Note: the PDK is modified. The flow below ran on ASAP7 with modified .lib files, in which the cells' delays, pin capacitances and power were randomly rescaled. The results are therefore not those of the original ASAP7. The other PDK files (.lef, .gds, wire RC) are unchanged.

==> config.mk <==
export PLATFORM = asap7
export DESIGN_NAME = sequential_left_shifter_flat
export DESIGN_NICKNAME = d
export VERILOG_FILES = /design/src/rtl/sequential_left_shifter_if.sv /design/src/rtl/sequential_left_shifter.sv /design/src/flat_wrapper.sv
export SDC_FILE = /design/constraint.sdc
export NUM_CORES = 1
export LEC_CHECK = 0
export ABC_AREA = 1
export ABC_CLOCK_PERIOD_IN_PS = 650
export BUFFER_PORTS_ARGS = -buffer_cell BUFx3_ASAP7_75t_R
export CORE_MARGIN = 1.2
export CORE_UTILIZATION = 50
export CORNER = TC
export CTS_CLUSTER_DIAMETER = 40
export DETAILED_ROUTE_END_ITERATION = 6
export PLACE_DENSITY = 0.81
export SLEW_MARGIN = 25
export SYNTH_ARGS = -nofsm -noshare
export SYNTH_HDL_FRONTEND = slang
export SYNTH_SLANG_ARGS = --single-unit
export TC_NLDM_LIB_FILES = /design/modified/asap7sc7p5t_AO_RVT_TT_nldm_211120.lib /design/modified/asap7sc7p5t_INVBUF_RVT_TT_nldm_220122.lib /design/modified/asap7sc7p5t_OA_RVT_TT_nldm_211120.lib /design/modified/asap7sc7p5t_SIMPLE_RVT_TT_nldm_211120.lib /design/modified/asap7sc7p5t_SEQ_RVT_TT_nldm_220123.lib
==> constraint.sdc <==
# times in ps, capacitances in fF
create_clock -name clock -period 650 [get_ports clock]
set_clock_uncertainty 15 [all_clocks]
set_input_delay 130 -clock clock [delete_from_list [all_inputs] [get_ports clock]]
set_output_delay 130 -clock clock [all_outputs]
set_load 0.5 [all_outputs]
==> src/rtl/sequential_left_shifter_if.sv <==
// Handshake and operand bus between ALU control (master) and the sequential left shifter (slave).
interface sequential_left_shifter_if #(
   parameter int WIDTH  = 32,
   parameter int STAGES = 5
);
   logic              start;
   logic [WIDTH-1:0]  data;
   logic [STAGES-1:0] shamt;
   logic              busy;
   logic              done;
   logic [WIDTH-1:0]  out;

   modport master (
      output start, data, shamt,
      input  busy, done, out
   );

   modport slave (
      input  start, data, shamt,
      output busy, done, out
   );
endinterface

==> src/rtl/sequential_left_shifter.sv <==
// Multi-cycle 32-bit logical left shifter: one binary stage (16,8,4,2,1) per cycle through a
// shared datapath, fixed 6-cycle operation with start/done handshake and a held registered result.
module sequential_left_shifter #(
   parameter int WIDTH  = 32,
   parameter int STAGES = 5
) (
   input  logic                       clock,
   input  logic                       reset,
   sequential_left_shifter_if.slave   bus
);
   localparam int SW = $clog2(STAGES);

   typedef enum logic [1:0] {
      IDLE  = 2'd0,
      SHIFT = 2'd1,
      DONE  = 2'd2
   } state_t;

   state_t            state_r, state_nxt_s;
   logic [WIDTH-1:0]  work_r, work_nxt_s;
   logic [STAGES-1:0] amt_r, amt_nxt_s;
   logic [SW-1:0]     stage_r, stage_nxt_s;
   logic [WIDTH-1:0]  out_r, out_nxt_s;
   logic              busy_r;
   logic              done_r;
   logic [WIDTH-1:0]  stage_res_s;

   // Shift by 2**s when enabled; vacated LSBs fill with zero, overflow bits are dropped.
   function automatic logic [WIDTH-1:0] stage_shift(
      input logic [WIDTH-1:0] w,
      input logic [SW-1:0]    s,
      input logic             en
   );
      logic [WIDTH-1:0] r;
      if (en) begin
         case (s)
            3'd4:    r = {w[WIDTH-17:0], 16'h0000};
            3'd3:    r = {w[WIDTH-9:0],  8'h00};
            3'd2:    r = {w[WIDTH-5:0],  4'h0};
            3'd1:    r = {w[WIDTH-3:0],  2'b00};
            3'd0:    r = {w[WIDTH-2:0],  1'b0};
            default: r = w;
         endcase
      end else begin
         r = w;
      end
      return r;
   endfunction

   // Next-state and datapath update for the IDLE/SHIFT/DONE sequencer.
   always_comb begin
      state_nxt_s = state_r;
      work_nxt_s  = work_r;
      amt_nxt_s   = amt_r;
      stage_nxt_s = stage_r;
      out_nxt_s   = out_r;
      stage_res_s = stage_shift(work_r, stage_r, amt_r[stage_r]);
      case (state_r)
         IDLE, DONE: begin
            // DONE accepts a new request exactly like IDLE so back-to-back ops lose no cycle.
            if (bus.start) begin
               work_nxt_s  = bus.data;
               amt_nxt_s   = bus.shamt;
               stage_nxt_s = SW'(STAGES - 1);
               state_nxt_s = SHIFT;
            end else begin
               state_nxt_s = IDLE;
            end
         end
         SHIFT: begin
            work_nxt_s = stage_res_s;
            if (stage_r == {SW{1'b0}}) begin
               out_nxt_s   = stage_res_s;
               state_nxt_s = DONE;
            end else begin
               stage_nxt_s = stage_r - {{(SW-1){1'b0}}, 1'b1};
            end
         end
         default: begin
            state_nxt_s = IDLE;
         end
      endcase
   end

   // State, datapath and output registers; reset discards any in-flight operation.
   always_ff @(posedge clock or posedge reset) begin
      if (reset) begin
         state_r <= IDLE;
         work_r  <= {WIDTH{1'b0}};
         amt_r   <= {STAGES{1'b0}};
         stage_r <= {SW{1'b0}};
         out_r   <= {WIDTH{1'b0}};
         busy_r  <= 1'b0;
         done_r  <= 1'b0;
      end else begin
         state_r <= state_nxt_s;
         work_r  <= work_nxt_s;
         amt_r   <= amt_nxt_s;
         stage_r <= stage_nxt_s;
         out_r   <= out_nxt_s;
         busy_r  <= (state_nxt_s == SHIFT);
         done_r  <= (state_nxt_s == DONE);
      end
   end

   assign bus.busy = busy_r;
   assign bus.done = done_r;
   assign bus.out  = out_r;
endmodule

==> src/flat_wrapper.sv <==
// flat-port wrapper written by rule: the top's interface ports become plain ports
module sequential_left_shifter_flat 
#(
   parameter int WIDTH  = 32,
   parameter int STAGES = 5
)
  (clock, reset, bus_start, bus_data, bus_shamt, bus_busy, bus_done, bus_out);
  sequential_left_shifter_if #(.WIDTH(WIDTH), .STAGES(STAGES)) bus_i ();
  input  logic clock;
  input  logic reset;
  input wire logic [$bits(bus_i.start)-1:0] bus_start;
  input wire logic [$bits(bus_i.data)-1:0] bus_data;
  input wire logic [$bits(bus_i.shamt)-1:0] bus_shamt;
  output wire logic [$bits(bus_i.busy)-1:0] bus_busy;
  output wire logic [$bits(bus_i.done)-1:0] bus_done;
  output wire logic [$bits(bus_i.out)-1:0] bus_out;
  assign bus_i.start = bus_start;
  assign bus_i.data = bus_data;
  assign bus_i.shamt = bus_shamt;
  assign bus_busy = bus_i.busy;
  assign bus_done = bus_i.done;
  assign bus_out = bus_i.out;
  sequential_left_shifter #(.WIDTH(WIDTH), .STAGES(STAGES)) u_core (.clock(clock), .reset(reset), .bus(bus_i));
endmodule
==> asap7_excerpts/config.mk <==
# Some lines of asap7/config.mk
# A value set with ?= is a default, which the design's own settings replace.
export DONT_USE_CELLS          = *x1p*_ASAP7* *xp*_ASAP7*
export DONT_USE_CELLS          += SDF* ICG*
export IO_PLACER_H             ?= M4
export IO_PLACER_V             ?= M5
export MIN_ROUTING_LAYER       ?= M2
export MIN_CLK_ROUTING_LAYER   ?= M4
export MAX_ROUTING_LAYER       ?= M7
==> asap7_excerpts/tech.lef <==
# Some lines of asap7/lef/asap7_tech_1x_201209.lef
LAYER M2
  TYPE ROUTING ;
  DIRECTION HORIZONTAL ;
  WIDTH 0.018 ;
  PITCH 0.045 0.036 ;
END M2
LAYER M3
  TYPE ROUTING ;
  DIRECTION VERTICAL ;
  PITCH 0.036 ;
  WIDTH 0.018 ;
END M3
LAYER M4
  TYPE ROUTING ;
  DIRECTION HORIZONTAL ;
  PITCH 0.048 ;
  WIDTH 0.024 ;
END M4
LAYER M5
  TYPE ROUTING ;
  DIRECTION VERTICAL ;
  PITCH 0.048 ;
  WIDTH 0.024 ;
END M5
LAYER M6
  TYPE ROUTING ;
  DIRECTION HORIZONTAL ;
  PITCH 0.064 ;
  WIDTH 0.032 ;
END M6
LAYER M7
  TYPE ROUTING ;
  DIRECTION VERTICAL ;
  PITCH 0.064 ;
  WIDTH 0.032 ;
  TYPE ROUTING ;
  DIRECTION VERTICAL ;
END M7
# Some lines of asap7/lef/asap7sc7p5t_28_R_1x_220121a.lef
SITE asap7sc7p5t
  CLASS CORE ;
  SIZE 0.054 BY 0.270 ;
END asap7sc7p5t
==> asap7_excerpts/setRC.tcl <==
# Some lines of asap7/setRC.tcl
# Resistance in kohm and capacitance in fF, per um of wire. Final timing uses extracted values instead.
set_layer_rc -layer M2 -resistance 4.62311E-02 -capacitance 1.84542E-01
set_layer_rc -layer M3 -resistance 3.63251E-02 -capacitance 1.53955E-01
set_layer_rc -layer M4 -resistance 2.03083E-02 -capacitance 1.89434E-01
set_layer_rc -layer M5 -resistance 1.93005E-02 -capacitance 1.71593E-01
set_layer_rc -layer M6 -resistance 1.18619E-02 -capacitance 1.76146E-01
set_layer_rc -layer M7 -resistance 1.25311E-02 -capacitance 1.47030E-01
set_wire_rc -signal -resistance 3.23151E-02 -capacitance 1.73323E-01
set_wire_rc -clock -resistance 5.13971E-02 -capacitance 1.44549E-01
==> asap7_excerpts/modified/cells.lib <==
/* Modified .lib (not the original ASAP7 values) */
/* An excerpt, not the whole library; the values are the modified ones that the flow read. It holds,
   for a selection of cell families, the type with the most instances after synthesis of run 1. It
   also covers part of the worst setup path after synthesis of run 1. Delay tables are given for
   some arcs of that path, cut to the rows and columns near its slews and loads. Where several
   tables fit an arc's edges, the slowest sets its delay; tables that set no delay on this path are
   left out. Further tables are examples, with their first few index points only. Units and nominal
   conditions, the same in each file, are given once. Everything else is left out. */
/* /design/modified/asap7sc7p5t_AO_RVT_TT_nldm_211120.lib (modified) */
library (asap7sc7p5t_AO_RVT_TT_nldm_211120) {
  delay_model : table_lookup;
  capacitive_load_unit (1,ff);
  leakage_power_unit : "1pW";
  time_unit : "1ps";
  voltage_unit : "1V";
  nom_voltage : 0.7;
  lu_table_template (delay_template_7x7_x1) {
    variable_1 : input_net_transition;
    variable_2 : total_output_net_capacitance;
  }
  cell (AOI22x1_ASAP7_75t_R) {
    area : 0.1458;
    leakage_power () {
      value : 89.9344;
    }
    pin (Y) {
      direction : output;
      function : "(!A1 * !B1) + (!A1 * !B2) + (!A2 * !B1) + (!A2 * !B2)";
      timing () {
        related_pin : "B2";
        timing_sense : negative_unate;
        timing_type : combinational;
        when : "(!A1 * !A2 * B1)";
        cell_fall (delay_template_7x7_x1) {
          index_1 ("40, 80, 160");
          index_2 ("0.72, 1.44, 2.88");
          values ( \
            "17.4657, 20.4497, 25.5371", \
            "22.7604, 26.7806, 33.72", \
            "29.5584, 35.0231, 44.2328" \
          );
        }
      }
    }
    pin (A1) {
      direction : input;
      capacitance : 1.12481;
      rise_capacitance : 1.12481;
      fall_capacitance : 1.10637;
    }
    pin (A2) {
      direction : input;
      capacitance : 1.26574;
      rise_capacitance : 1.26568;
      fall_capacitance : 1.26574;
    }
    pin (B1) {
      direction : input;
      capacitance : 1.02633;
      rise_capacitance : 1.02633;
      fall_capacitance : 1.02534;
    }
    pin (B2) {
      direction : input;
      capacitance : 1.17742;
      rise_capacitance : 1.16271;
      fall_capacitance : 1.17742;
    }
  }
}
/* /design/modified/asap7sc7p5t_INVBUF_RVT_TT_nldm_220122.lib (modified) */
library (asap7sc7p5t_INVBUF_RVT_TT_nldm_211120) {
  lu_table_template (delay_template_7x7_x1) {
    variable_1 : input_net_transition;
    variable_2 : total_output_net_capacitance;
  }
  cell (BUFx2_ASAP7_75t_R) {
    area : 0.0729;
    leakage_power () {
      value : 85.9484;
    }
    pin (Y) {
      direction : output;
      function : "A";
      timing () {
        related_pin : "A";
        timing_sense : positive_unate;
        timing_type : combinational;
        cell_rise (delay_template_7x7_x1) {
          index_1 ("20, 40");
          index_2 ("2.88, 5.76, 11.52, 23.04, 46.08");
          values ( \
            "24.4944, 30.2737, 41.3183, 63.2802, 107.065", \
            "29.7984, 35.638, 46.7298, 68.6354, 112.404" \
          );
        }
      }
    }
    pin (A) {
      direction : input;
      capacitance : 0.571679;
      rise_capacitance : 0.571679;
      fall_capacitance : 0.571626;
    }
  }
  cell (INVx1_ASAP7_75t_R) {
    area : 0.04374;
    leakage_power () {
      value : 24.0446;
    }
    pin (Y) {
      direction : output;
      function : "!A";
      timing () {
        related_pin : "A";
        timing_sense : negative_unate;
        timing_type : combinational;
        cell_rise (delay_template_7x7_x1) {
          index_1 ("5, 10");
          index_2 ("0.72, 1.44");
          values ( \
            "9.04837, 12.892", \
            "11.3962, 15.2168" \
          );
        }
      }
    }
    pin (A) {
      direction : input;
      capacitance : 0.737714;
      rise_capacitance : 0.737714;
      fall_capacitance : 0.73738;
    }
  }
}
/* /design/modified/asap7sc7p5t_OA_RVT_TT_nldm_211120.lib (modified) */
library (asap7sc7p5t_OA_RVT_TT_nldm_211120) {
  lu_table_template (delay_template_7x7_x1) {
    variable_1 : input_net_transition;
    variable_2 : total_output_net_capacitance;
  }
  cell (OAI21x1_ASAP7_75t_R) {
    area : 0.11664;
    leakage_power () {
      value : 81.2493;
    }
    pin (Y) {
      direction : output;
      function : "(!A1 * !A2) + (!B)";
      timing () {
        related_pin : "A1";
        timing_sense : negative_unate;
        timing_type : combinational;
        cell_rise (delay_template_7x7_x1) {
          index_1 ("5, 10");
          index_2 ("0.72, 1.44, 2.88");
          values ( \
            "14.2576, 18.1903, 25.9953", \
            "16.3511, 20.3233, 28.1775" \
          );
        }
      }
    }
    pin (A1) {
      direction : input;
      capacitance : 1.10128;
      rise_capacitance : 1.10128;
      fall_capacitance : 1.08608;
    }
    pin (A2) {
      direction : input;
      capacitance : 0.942972;
      rise_capacitance : 0.942972;
      fall_capacitance : 0.942898;
    }
    pin (B) {
      direction : input;
      capacitance : 1.23818;
      rise_capacitance : 1.23606;
      fall_capacitance : 1.23818;
    }
  }
}
/* /design/modified/asap7sc7p5t_SIMPLE_RVT_TT_nldm_211120.lib (modified) */
library (asap7sc7p5t_SIMPLE_RVT_TT_nldm_211120) {
  lu_table_template (delay_template_7x7_x1) {
    variable_1 : input_net_transition;
    variable_2 : total_output_net_capacitance;
  }
  power_lut_template (power_template_7x7_x1) {
    variable_1 : input_transition_time;
    variable_2 : total_output_net_capacitance;
  }
  cell (AND2x2_ASAP7_75t_R) {
    area : 0.08748;
    leakage_power () {
      value : 112.34;
    }
    pin (Y) {
      direction : output;
      function : "(A * B)";
      timing () {
        related_pin : "B";
        timing_sense : positive_unate;
        timing_type : combinational;
        cell_rise (delay_template_7x7_x1) {
          index_1 ("5, 10");
          index_2 ("2.88, 5.76");
          values ( \
            "27.3696, 34.8582", \
            "29.3304, 36.7923" \
          );
        }
      }
    }
    pin (A) {
      direction : input;
      capacitance : 0.454326;
      rise_capacitance : 0.454326;
      fall_capacitance : 0.441897;
    }
    pin (B) {
      direction : input;
      capacitance : 0.494743;
      rise_capacitance : 0.494463;
      fall_capacitance : 0.494743;
    }
  }
  cell (NAND2x1_ASAP7_75t_R) {
    area : 0.08748;
    leakage_power () {
      value : 52.9166;
    }
    pin (Y) {
      direction : output;
      function : "(!A) + (!B)";
      timing () {
        related_pin : "A";
        timing_sense : negative_unate;
        timing_type : combinational;
        cell_rise (delay_template_7x7_x1) {
          index_1 ("10, 20, 40, 80");
          index_2 ("0.72, 1.44");
          values ( \
            "10.0368, 12.5778", \
            "13.0731, 15.5662", \
            "17.7051, 21.0158", \
            "24.2287, 28.9234" \
          );
        }
      }
      internal_power () {
        related_pin : "B";
        rise_power (power_template_7x7_x1) {
          index_1 ("5, 10, 20");
          index_2 ("0.72, 1.44");
          values ( \
            "0.226857, 0.235881", \
            "0.217932, 0.225003", \
            "0.209104, 0.214483" \
          );
        }
      }
    }
    pin (A) {
      direction : input;
      capacitance : 1.109;
      rise_capacitance : 1.109;
      fall_capacitance : 1.06845;
    }
    pin (B) {
      direction : input;
      capacitance : 1.10917;
      rise_capacitance : 1.1075;
      fall_capacitance : 1.10917;
    }
  }
  cell (NOR2x1_ASAP7_75t_R) {
    area : 0.08748;
    leakage_power () {
      value : 45.1345;
    }
    pin (Y) {
      direction : output;
      function : "(!A * !B)";
      timing () {
        related_pin : "A";
        timing_sense : negative_unate;
        timing_type : combinational;
        cell_rise (delay_template_7x7_x1) {
          index_1 ("5, 10, 20");
          index_2 ("0.72, 1.44");
          values ( \
            "7.31197, 9.52236", \
            "8.49657, 10.7244", \
            "10.3774, 12.8564" \
          );
        }
      }
      internal_power () {
        related_pin : "B";
        rise_power (power_template_7x7_x1) {
          index_1 ("5, 10");
          index_2 ("0.72, 1.44, 2.88");
          values ( \
            "0.175622, 0.179064, 0.181538", \
            "0.170054, 0.175351, 0.17682" \
          );
        }
      }
    }
    pin (A) {
      direction : input;
      capacitance : 0.86117;
      rise_capacitance : 0.828819;
      fall_capacitance : 0.86117;
    }
    pin (B) {
      direction : input;
      capacitance : 0.874775;
      rise_capacitance : 0.874775;
      fall_capacitance : 0.872651;
    }
  }
  cell (OR3x1_ASAP7_75t_R) {
    area : 0.08748;
    leakage_power () {
      value : 61.2476;
    }
    pin (Y) {
      direction : output;
      function : "(A) + (B) + (C)";
      timing () {
        related_pin : "A";
        timing_sense : positive_unate;
        timing_type : combinational;
        cell_rise (delay_template_7x7_x1) {
          index_1 ("5, 10");
          index_2 ("0.72, 1.44, 2.88");
          values ( \
            "16.6309, 20.4562, 27.7259", \
            "18.7255, 22.5436, 29.8248" \
          );
        }
      }
    }
    pin (A) {
      direction : input;
      capacitance : 0.745301;
      rise_capacitance : 0.745301;
      fall_capacitance : 0.742659;
    }
    pin (B) {
      direction : input;
      capacitance : 0.696858;
      rise_capacitance : 0.682596;
      fall_capacitance : 0.696858;
    }
    pin (C) {
      direction : input;
      capacitance : 0.697218;
      rise_capacitance : 0.681626;
      fall_capacitance : 0.697218;
    }
  }
  cell (TIEHIx1_ASAP7_75t_R) {
    area : 0.04374;
    leakage_power () {
      value : 0.429648;
    }
    pin (H) {
      direction : output;
      function : "1";
    }
  }
}
/* /design/modified/asap7sc7p5t_SEQ_RVT_TT_nldm_220123.lib (modified) */
library (asap7sc7p5t_SEQ_RVT_TT_nldm_220123) {
  lu_table_template (delay_template_7x7) {
    variable_1 : input_net_transition;
    variable_2 : total_output_net_capacitance;
  }
  power_lut_template (passive_power_template_7x1) {
    variable_1 : input_transition_time;
  }
  cell (DFFASRHQNx1_ASAP7_75t_R) {
    area : 0.37908;
    leakage_power () {
      value : 155.82;
    }
    pin (QN) {
      direction : output;
      function : "IQN";
      timing () {
        related_pin : "CLK";
        timing_sense : non_unate;
        timing_type : rising_edge;
        cell_rise (delay_template_7x7) {
          index_1 ("5, 10");
          index_2 ("0.72, 1.44, 2.88");
          values ( \
            "47.1831, 51.9548, 59.8015", \
            "48.7698, 53.54, 61.392" \
          );
        }
      }
    }
    pin (CLK) {
      direction : input;
      capacitance : 0.583253;
      rise_capacitance : 0.583253;
      fall_capacitance : 0.580981;
      internal_power () {
        when : "(!D * !RESETN * !SETN * !QN)";
        rise_power (passive_power_template_7x1) {
          index_1 ("5, 10, 20");
          values ( \
            "0.18157, 0.179593, 0.176275" \
          );
        }
      }
    }
    pin (D) {
      direction : input;
      capacitance : 0.707716;
      rise_capacitance : 0.707716;
      fall_capacitance : 0.704031;
    }
    pin (RESETN) {
      direction : input;
      capacitance : 0.932135;
      rise_capacitance : 0.932135;
      fall_capacitance : 0.929028;
    }
    pin (SETN) {
      direction : input;
      capacitance : 1.36011;
      rise_capacitance : 1.35732;
      fall_capacitance : 1.36011;
    }
    ff (IQN,IQNN) {
      clear : "!SETN";
      clocked_on : "CLK";
      next_state : "!D";
      preset : "!RESETN";
    }
  }
}
(results with the modified .lib)
# After elaboration in Yosys (flattened, before gate mapping)
# Cells that the tools add are included.
# Widths: inputs -> output; s select.
# classes
reduce_logical,8
mux,12
add_sub_neg,1
magnitude_cmp,1
n_eq_ne,10
# ops
op,n
$pmux 32 s5,1
$mux 32,2
$pmux 32 s2,1
$eq 3x2->1 const B,2
$mux 3,2
$pmux 3 s2,1
$reduce_and 2->1,3
$eq 2x1->1 const B,2
$eq 2x2->1 const B,2
$lt 3x4->1 const B,1
$ne 2x2->1 const B,2
$pmux 2 s2,1
$bmux 1 s3,1
$eq 3x1->1 const B,1
$eq 3x3->1 const B,1
$logic_not 3->1,1
$reduce_and 3->1,1
$sub 3x1->3 const B,1
$logic_not 2->1,1
$mux 1,2
$mux 2,1
$reduce_bool 2->1,1
$reduce_or 2->1,1
# totals
regBits,76
out_inout_bits,34
elab_cells,39
inputBits,40

# Longest topological paths before layout
# Gate-level depths: netlist of run 1.
# logic_depth
depth_word,4
mapped_depth,12
ltp_nobuf,10

# Least setup slack after synthesis of run 1
# No wires, ideal clock.
# synth_path
path_type,input port to flip-flop
startpoint,in bus_start
endpoint,reg u_core.work_r[12]
slack_ps,338.6
arrival_time_ps,275.5
path_stages,5
path_buffers,2
required_time_ps,614.0
setup_ps,21.0
cell_sequence,AND2x2 > BUFx2 > BUFx2 > AOI22x1 > NAND2x1
# synth_between
elab_chain_cells,2
# synth_lines
element,line_no,source
from (decl),flat_wrapper.sv:11,input wire logic [$bits(bus_i.start)-1:0] bus_start;
$ne 2x2->1 (no source line),-,
$reduce_and 2->1 (no source line),-,
to (signal assigned),sequential_left_shifter.sv:89,work_r <= {WIDTH{1'b0}};
to (signal assigned),sequential_left_shifter.sv:97,work_r <= work_nxt_s;
to (decl),sequential_left_shifter.sv:20,"logic [WIDTH-1:0] work_r, work_nxt_s;"
# Every way passes these cells.
# A chain may end at the register's enable or synchronous reset.

# Worst setup path in the final report of run 1
# layout_path
startpoint,reg u_core.stage_r[2]
endpoint,reg u_core.out_r[29] (netlist: u_core.bus.out[29])
# layout_between
elab_chain_cells,3
elab_cells_between_ends,10
classes_between,eq/ne (4); mux (4); reduce/logical (2)
# layout_lines
element,line_no,source
from (decl),sequential_left_shifter.sv:22,"logic [SW-1:0] stage_r, stage_nxt_s;"
from (signal assigned),sequential_left_shifter.sv:91,stage_r <= {SW{1'b0}};
from (signal assigned),sequential_left_shifter.sv:99,stage_r <= stage_nxt_s;
"$eq 3x1->1, or another cell as far along",sequential_left_shifter.sv:36,case (s)
$pmux 32 s5 or $mux 1 (tied branches),"sequential_left_shifter.sv:36, sequential_left_shifter.sv:57",
$mux 32,sequential_left_shifter.sv:35,if (en) begin
to (signal assigned),sequential_left_shifter.sv:92,out_r <= {WIDTH{1'b0}};
to (signal assigned),sequential_left_shifter.sv:100,out_r <= out_nxt_s;
to (decl),sequential_left_shifter.sv:23,"logic [WIDTH-1:0] out_r, out_nxt_s;"
# Several ways; a longest one is shown, not always the timed one. The select of a mux whose other input is x is not followed.

# Use of the excerpt's cells after synthesis of run 1
# synth_cells_by_type
cell_type,n,total_area_um2
NOR2x1,175,15.309
NAND2x1,88,7.698
DFFASRHQNx1,74,28.052
INVx1,69,3.018
AND2x2,35,3.062
AOI22x1,27,3.937
BUFx2,25,1.822
OAI21x1,5,0.583
OR3x1,1,0.087
TIEHIx1,1,0.044
other types (17),152,19.931
all cells,652,83.543

# Worst setup path after synthesis of run 1, arc by arc
# No wires, ideal clock.
# synth_path_start
path_type,input port to flip-flop
port_arrival_ps,130.0
# synth_arcs
cell_type,arc,edge_in_out,input_slew_ps,load_cap_fF,arc_delay_ps,out_arrival_ps
AND2x2,B -> Y,rise -> rise,0.0,4.62,29.9,159.9
BUFx2,A -> Y,rise -> rise,30.6,7.09,35.7,195.6
BUFx2,A -> Y,rise -> rise,33.5,11.63,45.2,240.8
AOI22x1,B2 -> Y,rise -> fall,52.2,1.07,20.7,261.4
NAND2x1,A -> Y,fall -> rise,24.2,0.71,14.0,275.5
# synth_path_end
arrival_time_ps,275.5
required_time_ps,614.0
slack_ps,338.6

(results with the modified .lib)
==> results of run 1 <==
per-stage QoR:
step                total power [uW]  setup WS (ps)  util (%)  instance area (um^2)  hold slack, ps
global placement               989.6          191.7     57.09                 93.11           53.29
finish                          1121          184.4     58.50                 95.41           51.61
CTS                             1116          178.0     58.29                 95.06           52.43
floorplan                      904.9          173.8         -                 86.74           51.20
global route                    1168          176.2     58.50                 95.41           55.02
detailed placement              1003          181.7     57.09                 93.11           53.26
power by group:
| group | switching [uW] | internal [uW] |
|---|---|---|
| combinational | 502 | 278 |
| clock | 60.9 | 50.3 |
| sequential | 64.7 | 164 |
registers in the layout, summed over array words and instances (netlist names):
register and cells:
u_core.work_r 32, u_core.bus.out 32, u_core.bus.busy 1, u_core.stage_r 3
u_core.bus.done 1, u_core.amt_r 5
synthesized netlist by cell type (all sizes together) (3+ instances only):
cell	count	share of area [%]
DFFASRHQN	74	34
NOR2	177	19
BUF	38	4.1
AOI21	26	3.6
AND3	9	0.94
AO21	19	2.0
OAI21	5	0.70
AO32	4	0.56
AOI22	27	4.7
NAND3	3	0.58
AOI211	12	2.5
AO22	9	1.4
NAND2	89	9.4
AND2	36	3.8
INV	74	4.0
NOR3	48	9.2
path summary, 6_finish.rpt:
| check | start | endpoint | slack, ps | cells past startpoint |
|---|---|---|---|---|
| setup / recovery | u_core.stage_r[2] | u_core.bus.out[29] | 184 | 7 |
| hold / removal | u_core.bus.out[19] | u_core.bus.out[19] | 52 | 3 |
| setup reg to reg | u_core.stage_r[2] | u_core.bus.out[29] | 184 | 7 |
| hold reg to reg | u_core.bus.out[19] | u_core.bus.out[19] | 52 | 3 |
| max in group asynchronous | reset | u_core.stage_r[2] | 478 | 3 |
| min in group asynchronous | reset | u_core.work_r[13] | 87 | 3 |
routing by layer:
| metal | track usage (%) | share of wire [%] |
|---|---|---|
| M6 | 0 | 0 |
| M7 | 0 | 0 |
| M3 | 19.19 | 49 |
| M2 | 21.72 | 37 |
| M4 | 2.334 | 9.9 |
| M5 | 2.790 | 3.0 |
worst register-to-register path, delay by kind of cell, from the launching register on:
family | cells | stage delay [ps]
and+or+nand+nor | 5 | 213
DFF | 1 | 98
AOI/OAI and AO/OA | 1 | 63
buffers and inverters | 1 | 62
layout make-up:
class | count | area (um^2)
inverters | 74 | 3.353
clock inverters | 5 | 0.3937
well taps | 94 | 2.741
clock buffers | 11 | 1.560
repair buffers | 82 | 7.407
multi-input cells | 465 | 48.67
tie cells | 74 | 3.237
fillers | 880 | 67.68
flip-flops and latches | 74 | 28.05
logic make-up after synthesis:
| family | Yosys count | share of synthesized area [%] |
|---|---|---|
| other | 1 | 0.05236 |
| buffers and inverters | 112 | 8.115 |
| AO/OA/AOI/OAI | 102 | 15.51 |
| flip-flops | 74 | 33.58 |
| AND/OR/NAND/NOR | 363 | 42.74 |
placed cells by master, fill, tap and decap left out, types with 26 or more instances in the layout:
master,n
NOR2x1,175
NAND2x1,88
BUFx3,79
DFFASRHQNx1,74
TIEHIx1,74
INVx1,68
NOR3x1,48
AND2x2,35
AOI22x1,27
AOI21x1,26
==> metrics.yaml, run 1 <==
status: "finished clean"
drv_cap: 0
crit_buf_inv: 1
grt_max_degree: 75
nets: 820
clock_sinks: 74
viasPerCell: 6.768
ys_async_sr_fraction_pct: 100.0
vias: 5949
antenna_cells: 0
hold_path_class: "reg2reg"
io_buffer_count: 73
cts_root_buffer: "BUFx4"
initial_core_util_pct: 51.22
wl_per_cell_um: 2.038
yosys_warnings: 1
worstSetupPathType: "reg2reg"
drt-pass1-iter-count: 4
syn_to_final_growth_pct: 14.21
critical-path-top-delay-family: "simple AND/OR/NAND/NOR gates"
clock.fmax_mhz: 2148
p_leak_uw: 0.03456
worstPathCellList: "INVx3, AOI21x1, NOR2x2, AND2x2, NOR2x1, NOR2x1, NOR2x1"
rsz0062_at_grt: "false"
crit_path_frequent_cell: "NOR2x1"
required_ps: 685
cts_max_level: 3
syn-cell-area_um2: 83.54
dr_wl_m4_um: 178
slew_violations: 0
fp.dieH_um: 15.33
cts_resized: 0
power_density_nw_per_um2: 11750
io_pins: 74
drtAntennaViolNets: 0
grt_pass1_wl_um: 2824
timing.slew.headroom_pct: 27.89
hpwlAfterDp_um: 1292
drc: 0
cp_max_fo: 58
finalNonFillerCells: 879
ys_seq_area_share_pct: 33.58
slowest_delay_ps: 98
cts_buffers: 9
min_period_ps: 465.6
yosysUniqueCellTypes: 27
die_area_um2: 234.9
wl_um: 1791
cts_setup_buffers: 0
finalCritPeriodShare_pct: 71.64
wl_m2_um: 671
cts.clk_slew.worst_paths_ps: 28
wl_m3_um: 886
clock_latency_ps: 66
cts_buffer_depth: 2
die_w_um: 15.33
cts_tree: "done"
ys.flop_type: "DFFASRHQNx1"
critPathSlowestCell: "DFFASRHQNx1"
finalHoldViolCount: 0
syn_inst: 652
start_kind: "flop"
overflow: 0
worstSetupEndpointType: "flop"
core_um2: 163.1
dp.cells: 861
cp.arrival_ps: 500
grt_pass1_vias: 5705
grt_usage_pct: 9.464
fp-row-count: 47
hold_buffers: 0
synth.avg_cell_area_um2: 0.1281
peakVddDrop_v: 0.004401
worst_pin_slew_ps: 230.8
routabilityCongestion: 0.5872
drive_gt1_share_pct: 18.22
setup-violations-final: 0
drt_iter0_drc: 138
ys_seq_elements: 74
final.setup.tns_ps: 0
Power figures use the tool's default switching activity.
==> inputs of run 2 (changes only) <==
--- a/config.mk
+++ b/config.mk
@@ -5,15 +5,15 @@
 export SDC_FILE = /design/constraint.sdc
 export NUM_CORES = 1
 export LEC_CHECK = 0
-export ABC_AREA = 1
-export ABC_CLOCK_PERIOD_IN_PS = 650
+export ABC_AREA = 0
+export ABC_CLOCK_PERIOD_IN_PS = 420
 export BUFFER_PORTS_ARGS = -buffer_cell BUFx3_ASAP7_75t_R
 export CORE_MARGIN = 1.2
 export CORE_UTILIZATION = 50
 export CORNER = TC
 export CTS_CLUSTER_DIAMETER = 40
 export DETAILED_ROUTE_END_ITERATION = 6
-export PLACE_DENSITY = 0.81
+export PLACE_DENSITY = 0.84
 export SLEW_MARGIN = 25
 export SYNTH_ARGS = -nofsm -noshare
 export SYNTH_HDL_FRONTEND = slang
==> constraint.sdc (replaced) <==
# times in ps, capacitances in fF
create_clock -name clock -period 420 [get_ports clock]
set_clock_uncertainty 15 [all_clocks]
set_input_delay 84 -clock clock [delete_from_list [all_inputs] [get_ports clock]]
set_output_delay 84 -clock clock [all_outputs]
set_load 0.5 [all_outputs]
(results with the modified .lib)
==> run 2 against run 1 <==
  * Non-clock buffer count grew 8
  * Critical path depth is the same
  * Hold slack lost 27 ps
  * Combinational power grew 29%
  * Power grew 34%
  * First-iteration DRC count grew 53%
  * Largest cell class unchanged
  * Register-to-register slack lost 180 ps
  * Critical path type unchanged
  * Utilization grew 2.0 points
  * Sequential power grew 47%
  * Clock power grew 41%
  * Die area shrank 13%
==> metrics.yaml, run 2 <==
status: "finished clean"
cts.clk_slew.worst_paths_ps: 28  # about the same
grt_pass1_vias: 5263  # -7.7%
fin_util_pct: 60.47  # +2.0 points
yosysMostFrequentCell: "DFFASRHQNx1"
viasPerCell: 8.020  # +19%
routabilityCongestion: 0.5913  # +0.70%
syn-cell-area_um2: 70.66  # -15%
start_kind: "flop"
yosysUniqueCellTypes: 35  # +30%
cp.arrival_ps: 444  # -56 ps
syn_to_final_growth_pct: 17.50
yosys.area_share.simple_pct: 18.72  # -24 points
synth_comb_area_leader: "compound AO/OA/AOI/OAI gates"
antenna_cells: 0  # unchanged
drt_iter0_drc: 211  # +53%
io_pins: 74  # unchanged
wl_um: 1745  # -2.6%
synth_top_area_share_pct: 39.70  # +6.1 points
synthAdderAreaFrac_pct: 0  # unchanged
layout_commonest_cell: "BUFx3"
cts_root_buffer: "BUFx4"
initial_core_util_pct: 51.46  # +0.24 points
r2r-start: "u_core.stage_r[0]"
worstSetupPathType: "reg2reg"
worst_pin_slew_ps: 140.9  # -89.82 ps
hpwlAfterDp_um: 1253  # -3.0%
ys_seq_elements: 74  # unchanged
cts_buffer_depth: 2  # unchanged
core_um2: 137.3  # -16%
drt-pass1-iter-count: 4  # unchanged
synth_area_leaders: "DFFASRHQNx1 40%, OA211x2 6.9%, AO222x2 5.9%"
cts_tree: "done"
finalCritPeriodShare_pct: 98.15  # +27 points
cp_max_fo: 26  # -55%
drive_gt1_share_pct: 34.62  # +16 points
ys_seq_area_share_pct: 39.70  # +6.1 points
cts_max_level: 3  # unchanged
drv_cap: 0  # unchanged
clock.fmax_mhz: 2426  # +13%
synth_xor_area_share_pct: 0  # unchanged
cp-startpoint: "u_core.stage_r[0]"
r2r_slack_ps: 8  # -177 ps
grt_pass1_wl_um: 2711  # -4.0%
grt_max_degree: 75  # unchanged
setup-violations-final: 0  # unchanged
rsz0062_at_grt: "false"
worstSetupEndpoint: "u_core.work_r[18]"
nets: 682  # -17%
required_ps: 452  # -233 ps
overflow: 0  # unchanged
final_cell_mix: "86 x BUFx3, 74 x DFFASRHQNx1, 74 x TIEHIx1, 70 x INVx1, 42 x OA211x2"
rr_endpoint: "u_core.work_r[18]"
synth_top_area_cell: "DFFASRHQNx1"
drtAntennaViolNets: 0  # unchanged
clock_sinks: 74  # unchanged
min_period_ps: 412.2  # -53.40 ps
clock_latency_ps: 65  # about the same
synth_common_cells: "74 x DFFASRHQNx1, 71 x INVx1, 42 x OA211x2"
peakVddDrop_v: 0.005641  # +28%
wl_per_cell_um: 2.381  # +17%
p_leak_uw: 0.03263  # -5.6%
ys.flop_type: "DFFASRHQNx1"
synth-compound-area-share_pct: 32.11  # +17 points
yosys_warnings: 1  # unchanged
vias: 5879  # -1.2%
grt_usage_pct: 10.22  # +0.76 points
fp-row-count: 43  # -8.5%
worstSetupEndpointType: "flop"
finalHoldViolCount: 0  # unchanged
drc: 0  # unchanged
synth.avg_cell_area_um2: 0.1385  # +8.1%
timing.slew.headroom_pct: 55.96  # +28 points
slew_violations: 0  # unchanged
ys_async_sr_fraction_pct: 100.0  # unchanged
r2r_cells: 7  # unchanged
hold_path_class: "in2reg"
syn_inst: 510  # -22%
final.setup.tns_ps: 0  # unchanged
die_area_um2: 204.1  # -13%
fp.dieH_um: 14.29  # -6.8%
io_buffer_count: 73  # unchanged
power_density_nw_per_um2: 18120  # +54%
die_w_um: 14.29  # -6.8%
cts_buffers: 9  # unchanged
## run 2: cell count changes after synthesis, moves of 13 or more
cell and change:
AOI22x1 -27, AND2x2 -18, AO21x1 +13, AO222x2 +24
OA211x2 +42, OR3x1 +28, NOR3x1 -48, NAND2x1 -55
NOR2x1 -166, AOI21x1 -17, AND3x1 +19
## run 2: timing repair
action,CTS,global route
setup endpoints to repair,0,23
gates resized for setup,0,1
hold buffers,0,0
setup buffers,0,0
## run 2: cell families (layout without fill, tap and decap cells)
logic type             after synthesis  after routing
DFF                                 74             74
AOI/OAI and AO/OA                  173            173
buffers and inverters              117            181
other                                1             74
and+or+nand+nor                    145            145
## run 2: worst min path at each step
| stage | startpoint | end | slack, ps | cells past startpoint |
|---|---|---|---|---|
| after floorplan | u_core.bus.out[10] | u_core.bus.out[10] | 45 | 1 |
| after global placement | u_core.bus.out[5] | u_core.bus.out[5] | 48 | 1 |
| after detailed placement | u_core.bus.out[2] | u_core.bus.out[2] | 47 | 1 |
| after CTS | bus_data[0] | u_core.work_r[0] | 24 | 2 |
| after global routing | bus_data[0] | u_core.work_r[0] | 22 | 2 |
| final | bus_data[0] | u_core.work_r[0] | 24 | 2 |
## run 2: critical path, cell delays in order, from the launching register on
cell,delay (ps)
DFFASRHQNx1,76
BUFx6f,35
AND2x4,42
AND3x4,44
AO211x2,54
OAI21x1,40
BUFx3,40
AO222x2,35
## run 2: metrics by stage
stage / hold slack [ps] / worst slack, ps / cells / power (uW) / area [um^2]
6_report: 24.37 / 7.752 / 733 / 1504 / 83.02
5_1_grt: 22.03 / 1.386 / 733 / 1554 / 83.02
4_1_cts: 24.11 / 0.6217 / 733 / 1489 / 82.96
3_5_place_dp: 47.19 / 5.860 / 717 / 1334 / 81.25
3_3_place_gp: 47.75 / 11.52 / 717 / 1318 / 81.25
2_1_floorplan: 44.82 / 80.96 / 583 / 1156 / 73.86
## run 2: area by class of cell
| cell class | count | area (um^2) |
|---|---|---|
| fill | 699 | 54.28 |
| multi-input combinational | 318 | 35.97 |
| sequential | 74 | 28.05 |
| timing repair buffer | 90 | 8.165 |
| inverter | 75 | 3.383 |
| tie | 74 | 3.237 |
| tap | 86 | 2.508 |
| clock buffer | 10 | 1.239 |
| clock inverter | 6 | 0.4666 |
## run 2: layer usage
layer  vias up  GRT usage (%)  wire length [um]
M3         621          20.29               851
M6           0              0                 0
M7           -              0                 0
M1        2062              -                 -
M2        3110          23.41               563
M4          86          2.627               254
M5           0          3.516                76
## run 2: report_power, final
| part | internal, uW | switching [uW] | total (uW) |
|---|---|---|---|
| Sequential | 244 | 92.4 | 337 |
| Clock | 61.8 | 94.6 | 156 |
| Combinational | 435 | 576 | 1010 |
==> inputs of run 3 (changes only) <==
--- a/config.mk
+++ b/config.mk
@@ -6,14 +6,15 @@
 export NUM_CORES = 1
 export LEC_CHECK = 0
 export ABC_AREA = 0
-export ABC_CLOCK_PERIOD_IN_PS = 420
+export ABC_CLOCK_PERIOD_IN_PS = 500
 export BUFFER_PORTS_ARGS = -buffer_cell BUFx3_ASAP7_75t_R
 export CORE_MARGIN = 1.2
 export CORE_UTILIZATION = 50
 export CORNER = TC
 export CTS_CLUSTER_DIAMETER = 40
 export DETAILED_ROUTE_END_ITERATION = 6
-export PLACE_DENSITY = 0.84
+export PLACE_DENSITY = 0.81
+export REMOVE_ABC_BUFFERS = 1
 export SLEW_MARGIN = 25
 export SYNTH_ARGS = -nofsm -noshare
 export SYNTH_HDL_FRONTEND = slang
==> constraint.sdc (replaced) <==
# times in ps, capacitances in fF
create_clock -name clock -period 500 [get_ports clock]
set_clock_uncertainty 15 [all_clocks]
set_input_delay 100 -clock clock [delete_from_list [all_inputs] [get_ports clock]]
set_output_delay 100 -clock clock [all_outputs]
set_load 0.5 [all_outputs]
(results with the modified .lib)
==> run 3 against run 2 <==
  * Maximum frequency down 15%
  * Worst setup slack better by 7.7 ps
  * Via count down 1.5%
  * Hold slack better by 19 ps
  * Die area unchanged
  * Critical path type unchanged
  * Largest cell class unchanged
==> metrics.yaml, run 3 (synthesis gave the netlist of run 2 again) <==
worstPathCellList: "INVx1, AND3x4, AO211x2, BUFx3, AND2x2, AO222x2"
worstSetupEndpoint: "u_core.work_r[20]"
clock.fmax_mhz: 2064  # -15%
fp-row-count: 43  # unchanged
required_ps: 534  # +81 ps
rr_endpoint: "u_core.work_r[20]"
core_um2: 137.3  # unchanged
critPathSlowestCell: "DFFASRHQNx1"
drc: 0  # unchanged
initial_core_util_pct: 51.46  # unchanged
nets: 678  # -0.59%
wl_per_cell_um: 2.338  # -1.8%
grt_pass1_vias: 5217  # -0.87%
slew_violations: 0  # unchanged
grt_max_degree: 47  # -37%
hpwlAfterDp_um: 1235  # -1.5%
routabilityCongestion: 0.6290  # +6.4%
power_density_nw_per_um2: 15010  # -17%
setup_ws_ps: 15.48  # +7.729 ps
layout_commonest_cell: "BUFx3"
cts_resized: 0  # unchanged
setup-violations-final: 0  # unchanged
p_leak_uw: 0.03192  # -2.2%
io_pins: 74  # unchanged
grt_usage_pct: 10.04  # -0.18 points
viasPerCell: 7.957  # -0.79%
fp.dieH_um: 14.29  # unchanged
peakVddDrop_v: 0.005494  # -2.6%
timing.slew.headroom_pct: 32.39  # -24 points
worstSetupEndpointType: "flop"
p_switching_uw: 624.4  # -18%
r2r_cells: 6  # -1
drive_gt1_share_pct: 34.11  # -0.51 points
cts_setup_buffers: 0  # unchanged
total_power_uw: 1235  # -18%
worstSetupPathType: "reg2reg"
cts.clk_slew.worst_paths_ps: 24  # -4 ps
holdWs_ps: 42.93  # +18.56 ps
die_area_um2: 204.1  # unchanged
min_period_ps: 484.5  # +72.27 ps
status: "finished clean"
slowest_delay_ps: 94  # +18 ps
grt_pass1_wl_um: 2679  # -1.2%
cts_buffers: 9  # unchanged
drt-pass1-iter-count: 4  # unchanged
start_kind: "flop"
hold_buffers: 0  # unchanged
clkPwrFrac_pct: 9.4  # -1.0 points
overflow: 0  # unchanged
cts_root_buffer: "BUFx4"
wl_um: 1702  # -2.5%
finalHoldViolCount: 0  # unchanged
vias: 5793  # -1.5%
cts_max_level: 3  # unchanged
final_cell_mix: "82 x BUFx3, 74 x DFFASRHQNx1, 74 x TIEHIx1, 70 x INVx1, 42 x OA211x2"
cp.arrival_ps: 518  # +74 ps
r2r_slack_ps: 15  # +8 ps
antenna_cells: 0  # unchanged
clock_latency_ps: 65  # about the same
dp_slack_ps: 26.44  # +20.58 ps
pwr-share-seq_pct: 23.5  # +1.1 points
swShare_pct: 50.57  # -0.15 points
io_buffer_count: 73  # unchanged
cp-startpoint: "u_core.stage_r[2]"
rsz0062_at_grt: "false"
finalCritPeriodShare_pct: 96.90  # -1.3 points
syn_to_final_growth_pct: 16.45
drv_cap: 0  # unchanged
die_w_um: 14.29  # unchanged
cts_tree: "done"
worst_pin_slew_ps: 216.4  # +75.43 ps
clock_sinks: 74  # unchanged
drt_iter0_drc: 234  # +11%
cts_buffer_depth: 2  # unchanged
hold_path_class: "in2reg"
r2r-start: "u_core.stage_r[2]"
final.setup.tns_ps: 0  # unchanged
drtAntennaViolNets: 0  # unchanged
cp_max_fo: 30  # +15%
internal_power_uw: 610.4  # -18%
pwr-share-comb_pct: 67.1  # about the same
## run 3: metal layers
| layer | routed length (um) | global-route usage [%] |
|---|---|---|
| M5 | 46 | 2.384 |
| M6 | 0 | 0 |
| M7 | 0 | 0 |
| M3 | 853 | 20.25 |
| M2 | 573 | 22.65 |
| M4 | 229 | 3.579 |
## run 3: metrics by stage
stage / utilization (%) / area, um^2 / instances
after detailed placement: 58.88 / 80.85 / 713
after global placement: 58.88 / 80.85 / 713
after CTS: 59.92 / 82.27 / 728
after floorplan: - / 70.55 / 541
after global routing: 59.92 / 82.27 / 728
final: 59.92 / 82.27 / 728
## run 3: power groups by stage
stage,combinational (uW),clock [uW],sequential (uW)
after floorplan,612,0,306
after global placement,807,0,291
after detailed placement,818,0,293
after CTS,821,116,289
after global routing,864,122,295
final,828,116,290
## run 3: worst min-delay path by stage
stage                       startpoint            endpoint  slack [ps]  cells after the start
finish                     bus_data[0]    u_core.work_r[0]          43                      2
global route               bus_data[3]    u_core.work_r[3]          40                      2
CTS                        bus_data[0]    u_core.work_r[0]          43                      2
detailed placement  u_core.bus.out[12]  u_core.bus.out[12]          48                      1
global placement     u_core.bus.out[6]   u_core.bus.out[6]          48                      1
floorplan            u_core.bus.out[2]   u_core.bus.out[2]          45                      1
## run 3: layout make-up
cell class	instances	area, um^2
clock buffer	12	1.254
fill	726	55.02
tap	86	2.508
timing repair buffer	86	7.757
multi-input combinational	318	35.91
tie	74	3.237
inverter	75	3.383
sequential	74	28.05
clock inverter	3	0.1750
## run 3: critical path: cells and delay by family (launching register included)
| kind | cells | cell delay, ps |
|---|---|---|
| simple gates | 2 | 136 |
| buf+inv | 2 | 136 |
| flops | 1 | 94 |
| compound gates | 2 | 71 |
